[config.mk]
export PLATFORM = asap7
export DESIGN_NAME = ripple4_gate
export DESIGN_NICKNAME = d
export VERILOG_FILES = /design/src/rtl/ripple4_gate_pkg.sv /design/src/rtl/ripple4_gate_full_adder_gate.sv /design/src/rtl/ripple4_gate.sv
export SDC_FILE = /design/constraint.sdc
export NUM_CORES = 1
export LEC_CHECK = 0
export BUFFER_PORTS_ARGS = -buffer_cell BUFx2_ASAP7_75t_R
export CAP_MARGIN = 20
export CELL_PAD_IN_SITES_DETAIL_PLACEMENT = 1
export CELL_PAD_IN_SITES_GLOBAL_PLACEMENT = 1
export CORE_AREA = 1.2 1.2 5.3 5.5
export CORNER = TC
export CTS_BUF_LIST = BUFx4_ASAP7_75t_R BUFx8_ASAP7_75t_R
export CTS_CLUSTER_SIZE = 16
export DETAILED_ROUTE_END_ITERATION = 12
export DIE_AREA = 0 0 6.5 6.7
export GPL_TIMING_DRIVEN = 0
export HOLD_SLACK_MARGIN = 3.0
export PLACE_DENSITY = 0.62
export SLEW_MARGIN = 20
export SYNTH_ARGS = -nofsm -noshare
export SYNTH_HDL_FRONTEND = slang
export SYNTH_HIERARCHICAL = 1
export SYNTH_MINIMUM_KEEP_SIZE = 0
export SYNTH_SLANG_ARGS = --single-unit
[constraint.sdc]
# times in ps, capacitances in fF
create_clock -name clk -period 400 [get_ports clk]
set_input_delay 20 -clock clk [delete_from_list [all_inputs] [get_ports clk]]
set_output_delay 20 -clock clk [all_outputs]
set_load 3 [all_outputs]
[src/rtl/ripple4_gate_pkg.sv]
// Shared constants and types for the 4-bit gate-level ripple adder.
package ripple4_gate_pkg;

    // Operand width of the reference adder. Only 4 is built and verified.
    localparam int RIPPLE4_WIDTH = 4;

    // One adder result as captured by the output register.
    typedef struct packed {
        logic                     cout;
        logic [RIPPLE4_WIDTH-1:0] sum;
    } adder_result_t;

    // Bundle a carry and a sum into a result record.
    function automatic adder_result_t make_result(
        input logic                     cout,
        input logic [RIPPLE4_WIDTH-1:0] sum
    );
        adder_result_t r;
        r.cout = cout;
        r.sum  = sum;
        return r;
    endfunction

endpackage

[src/rtl/ripple4_gate_full_adder_gate.sv]
// One full-adder cell built only from xor/and/or gate primitives.
// s  = a ^ b ^ ci
// co = (a & b) | (ci & (a ^ b))
module full_adder_gate (
    input  logic a,
    input  logic b,
    input  logic ci,
    output logic s,
    output logic co
);

    wire half_sum;
    wire gen_term;
    wire prop_term;

    // The half sum is shared by the sum output and the propagate term.
    xor g_half (half_sum, a, b);
    xor g_sum  (s, half_sum, ci);
    and g_gen  (gen_term, a, b);
    and g_prop (prop_term, ci, half_sum);
    or  g_co   (co, gen_term, prop_term);

endmodule

[src/rtl/ripple4_gate.sv]
// 4-bit ripple-carry adder made of gate-level full-adder cells, with the
// sum and carry-out captured in an output register (one cycle latency).
module ripple4_gate
    import ripple4_gate_pkg::*;
#(
    parameter int WIDTH = RIPPLE4_WIDTH
) (
    input  logic             clk,
    input  logic             rst,
    input  logic [WIDTH-1:0] inA,
    input  logic [WIDTH-1:0] inB,
    input  logic             Cin,
    output logic [WIDTH-1:0] outS2,
    output logic             Cout0
);

    // carry[i] feeds bit i; carry[WIDTH] is the carry out of the top bit.
    logic [WIDTH:0]   carry;
    logic [WIDTH-1:0] sum_bits;
    adder_result_t    next_result;

    assign carry[0] = Cin;

    // Chain the cells: each cell's carry-in is the previous cell's carry-out.
    for (genvar i = 0; i < WIDTH; i++) begin : g_bit
        full_adder_gate u_fa (
            .a  (inA[i]),
            .b  (inB[i]),
            .ci (carry[i]),
            .s  (sum_bits[i]),
            .co (carry[i+1])
        );
    end

    assign next_result = make_result(carry[WIDTH], sum_bits);

    // Output register: reset clears the result regardless of the operands.
    always_ff @(posedge clk) begin
        if (rst) begin
            outS2 <= '0;
            Cout0 <= 1'b0;
        end else begin
            outS2 <= next_result.sum;
            Cout0 <= next_result.cout;
        end
    end

endmodule

* After elaboration in Yosys (flattened, before gate mapping) *
Cells that the tools add are included.
Widths: inputs -> output; s select.

word-level totals
  input port bits = 11
  register bits = 5

cells by class
  bitwise operators = 20

operators by type and width
  cell         number
  $and 1x1->1  8
  $xor 1x1->1  8
  $or 1x1->1   4

* Longest topological paths before layout *
  depth after elaboration = 9
  depth in mapped cells = 9
  depth with buffers taken out = 9

* Hierarchy *
Netlist, hierarchy kept.

modules (own cells, without submodules)
  module           instances  area an instance (um^2)  cells each
  ripple4_gate     1          2.493                    16
  full_adder_gate  4          0.350                    3

* Least setup slack after synthesis *
OpenSTA, ideal clock, no wires.

  path kind = input-to-reg
  from = input port inB[0]
  to = register outS2[3]
  arrival = 231.9 ps
  stages = 9
  path buffers = 0
  slack = 153.9 ps
  library setup time = 14.2 ps
  required time = 385.8 ps
  path through = FAx1 > INVx3 > FAx1 > INVx3 > FAx1 > INVx3 > FAx1 > INVx3 > AND2x4

RTL lines
  what                  line                text
  from (decl)           ripple4_gate.sv:11  input logic [WIDTH-1:0] inB,
  to (signal assigned)  ripple4_gate.sv:43  outS2 <= next_result.sum;
  to (decl)             ripple4_gate.sv:13  output logic [WIDTH-1:0] outS2,

==> results_dict.tcl <==
set metrics [dict create \
    cts_sinks 5 \
    ys_ff_latch 5 \
    die_h_um 6.70 \
    start_kind "input pin" \
    grt_overflow_total 0 \
    multi_input_area_um2 1.55 \
    start_util_pct 23.7 \
    cts_root_buffer "BUFx4" \
    critical_path_arrival_ps 260 \
    postSynthAreaPerCell_um2 0.139 \
    synthDistinctLibCells 6 \
    critPathRequiredTime_ps 434 \
    n_fill_cell 119 \
    synth_area_um2 3.89 \
    p_leak_uw 0.00471 \
    synthToLayoutAreaGrowth_pct 61.0 \
    synth-async-reset-ratio_pct 0 \
    final_antenna_net_count 0 \
    dp_hpwl_um 54.2 \
    fin_cells 77 \
    hold_class "input pin to flip-flop" \
    ys_warn_count 36 \
    dr_total_vias 247 \
    yosys-top-cells-area "DFFHQNx1 (37%), FAx1 (21%), AND2x4 (19%)" \
    grt_max_degree 6 \
    worstSetupPathType "input pin to flip-flop" \
    maxSlewHeadroom_pct 80.1 \
    ys_seq_area_share_pct 37.5 \
    drt-total-wl_um 52 \
    crit_slowest_cell "FAx1" \
    cts_made_buffers 3 \
    path_clk_slew_ps 11 \
    drt-initial-drc-count 0 \
    status "complete, no violations" \
    max_freq_ghz 4.43 \
    synth_top_flop_cell "DFFHQNx1" \
    synth.top_cell.area_share_pct 37.5 \
    vias_per_cell 3.21 \
    min_period_ps 226 \
    cp-end-kind "flip-flop" \
    rows 15 \
    drcViolationCount 0 \
    clk_path_buf_depth 2 \
    placed_cell_area_um2 5.86 \
    gp_congestion 0.450 \
    dieArea_um2 43.6 \
    wl_per_cell_um 0.675 \
    syn_inst 28 \
    ctsHoldBuffers 0 \
    seq_area_um2 1.46 \
    port_buffers 15 \
    ioPinCount 16 \
    ir_drop_v 0.00194 \
    synth_area_leader_cell "DFFHQNx1" \
    dp_cells 73 \
    layout-drive-gt1-share_pct 70.2 \
    layout_worst_path_cycle_share_pct 56.5 \
    cts_resized 0 \
    max_stage_delay_ps 60 \
    syn_nets 43 \
    setup_tns_ps 0 \
    path_max_fanout 1 \
    cts_tree "built" \
    fp.dieW_um 6.50 \
    core_um2 16.4 \
    synthTopCellsByCount "INVx3 (8), AND2x4 (5), DFFHQNx1 (5), INVx1 (5), FAx1 (4)" \
    drv_cap 0 \
    grt_use_total_pct 1.76 \
    finalSetupViolCount 0 \
    finalHoldViolations 0 \
    synth.most_common_cell "INVx3" \
    cp_top_family "adder cells" \
    diodes 0 \
    fin_nets 63 \
    grt_pass1_wl_um 86 \
    first_pass_iters 1 \
    rsz0062_at_grt "no" \
    crit_chain "BUFx2 -> FAx1 -> INVx3 -> FAx1 -> INVx3 -> FAx1 -> INVx3 -> FAx1 -> INVx3 -> AND2x4" \
    final_area_um2 6.27 \
    p_per_area_mw_per_mm2 9160 \
    slew_viol_final 0 \
    path_buf_inv 5 \
    tightest_slew_ps 63.7 \
    grt_pass1_vias 236 \
    cts_setup_buffers 0 \
    cts_max_level 1 \
]
==> sequential cells by signal, indices dropped and copies added (netlist names) <==
register and cells:
outS2 4, Cout0 1
==> cell usage in the layout, fill, tap and decap left out <==
cell type and instances:
BUFx2 15, INVx3 8, DFFHQNx1 5, INVx1 5
AND2x4 5, BUFx4 4, FAx1 4, INVx4 1
==> cell families (layout without fill, tap and decap cells) <==
| logic type | Yosys count | count (layout) | share of synthesized area, % |
|---|---|---|---|
| flops | 5 | 5 | 37.5 |
| simple gates | 5 | 5 | 18.7 |
| fa+ha+maj | 4 | 4 | 21.0 |
| buf+inv | 14 | 33 | 22.8 |
==> routing by layer <==
layer  up-vias  global-route usage, %  wire [µm]
M7           -                      0          0
M6           0                      0          0
M5           0                   3.50         11
M4          13                  0.582          4
M3          18                   2.59         22
M2         117                   2.48         14
M1          99                      -          -
==> stage by stage <==
stage	setup WS [ps]	total power, µW	utilization, %	hold slack (ps)
floorplan	154	29.8	-	31.6
global placement	124	34.5	35.7	53.4
detailed placement	124	34.6	35.7	53.7
CTS	173	58.1	38.2	5.75
global route	162	59.5	38.2	6.74
finish	174	57.4	38.2	5.83
==> worst min-delay path: cells and delay by family <==
| kind | cells | cell delay (ps) |
|---|---|---|
| and+or+nand+nor | 1 | 18 |
| buffers and inverters | 2 | 25 |
==> final timing paths <==
path | cells after the start | end | from
worst max-delay path | 10 | outS2[3]$_SDFF_PP0_ | inB[0]
worst min-delay path | 3 | outS2[2]$_SDFF_PP0_ | rst
==> area by class of cell <==
type                    instances  share of cell area [%]
inverters                      14                    14.2
flip-flops and latches          5                    23.3
well taps                      30                    14.0
repair buffers                 15                    17.4
multi-input cells               9                    24.7
clock buffers                   4                    6.51
==> power breakdown <==
part | total [µW] | leakage (µW) | internal [µW] | switching [µW]
clock network | 23.5 | 0.000477 | 17.7 | 5.81
registers | 17.6 | 0.00114 | 17.2 | 0.423
logic | 16.4 | 0.00309 | 8.16 | 8.19
No activity file was read; power rests on OpenSTA's default activity.
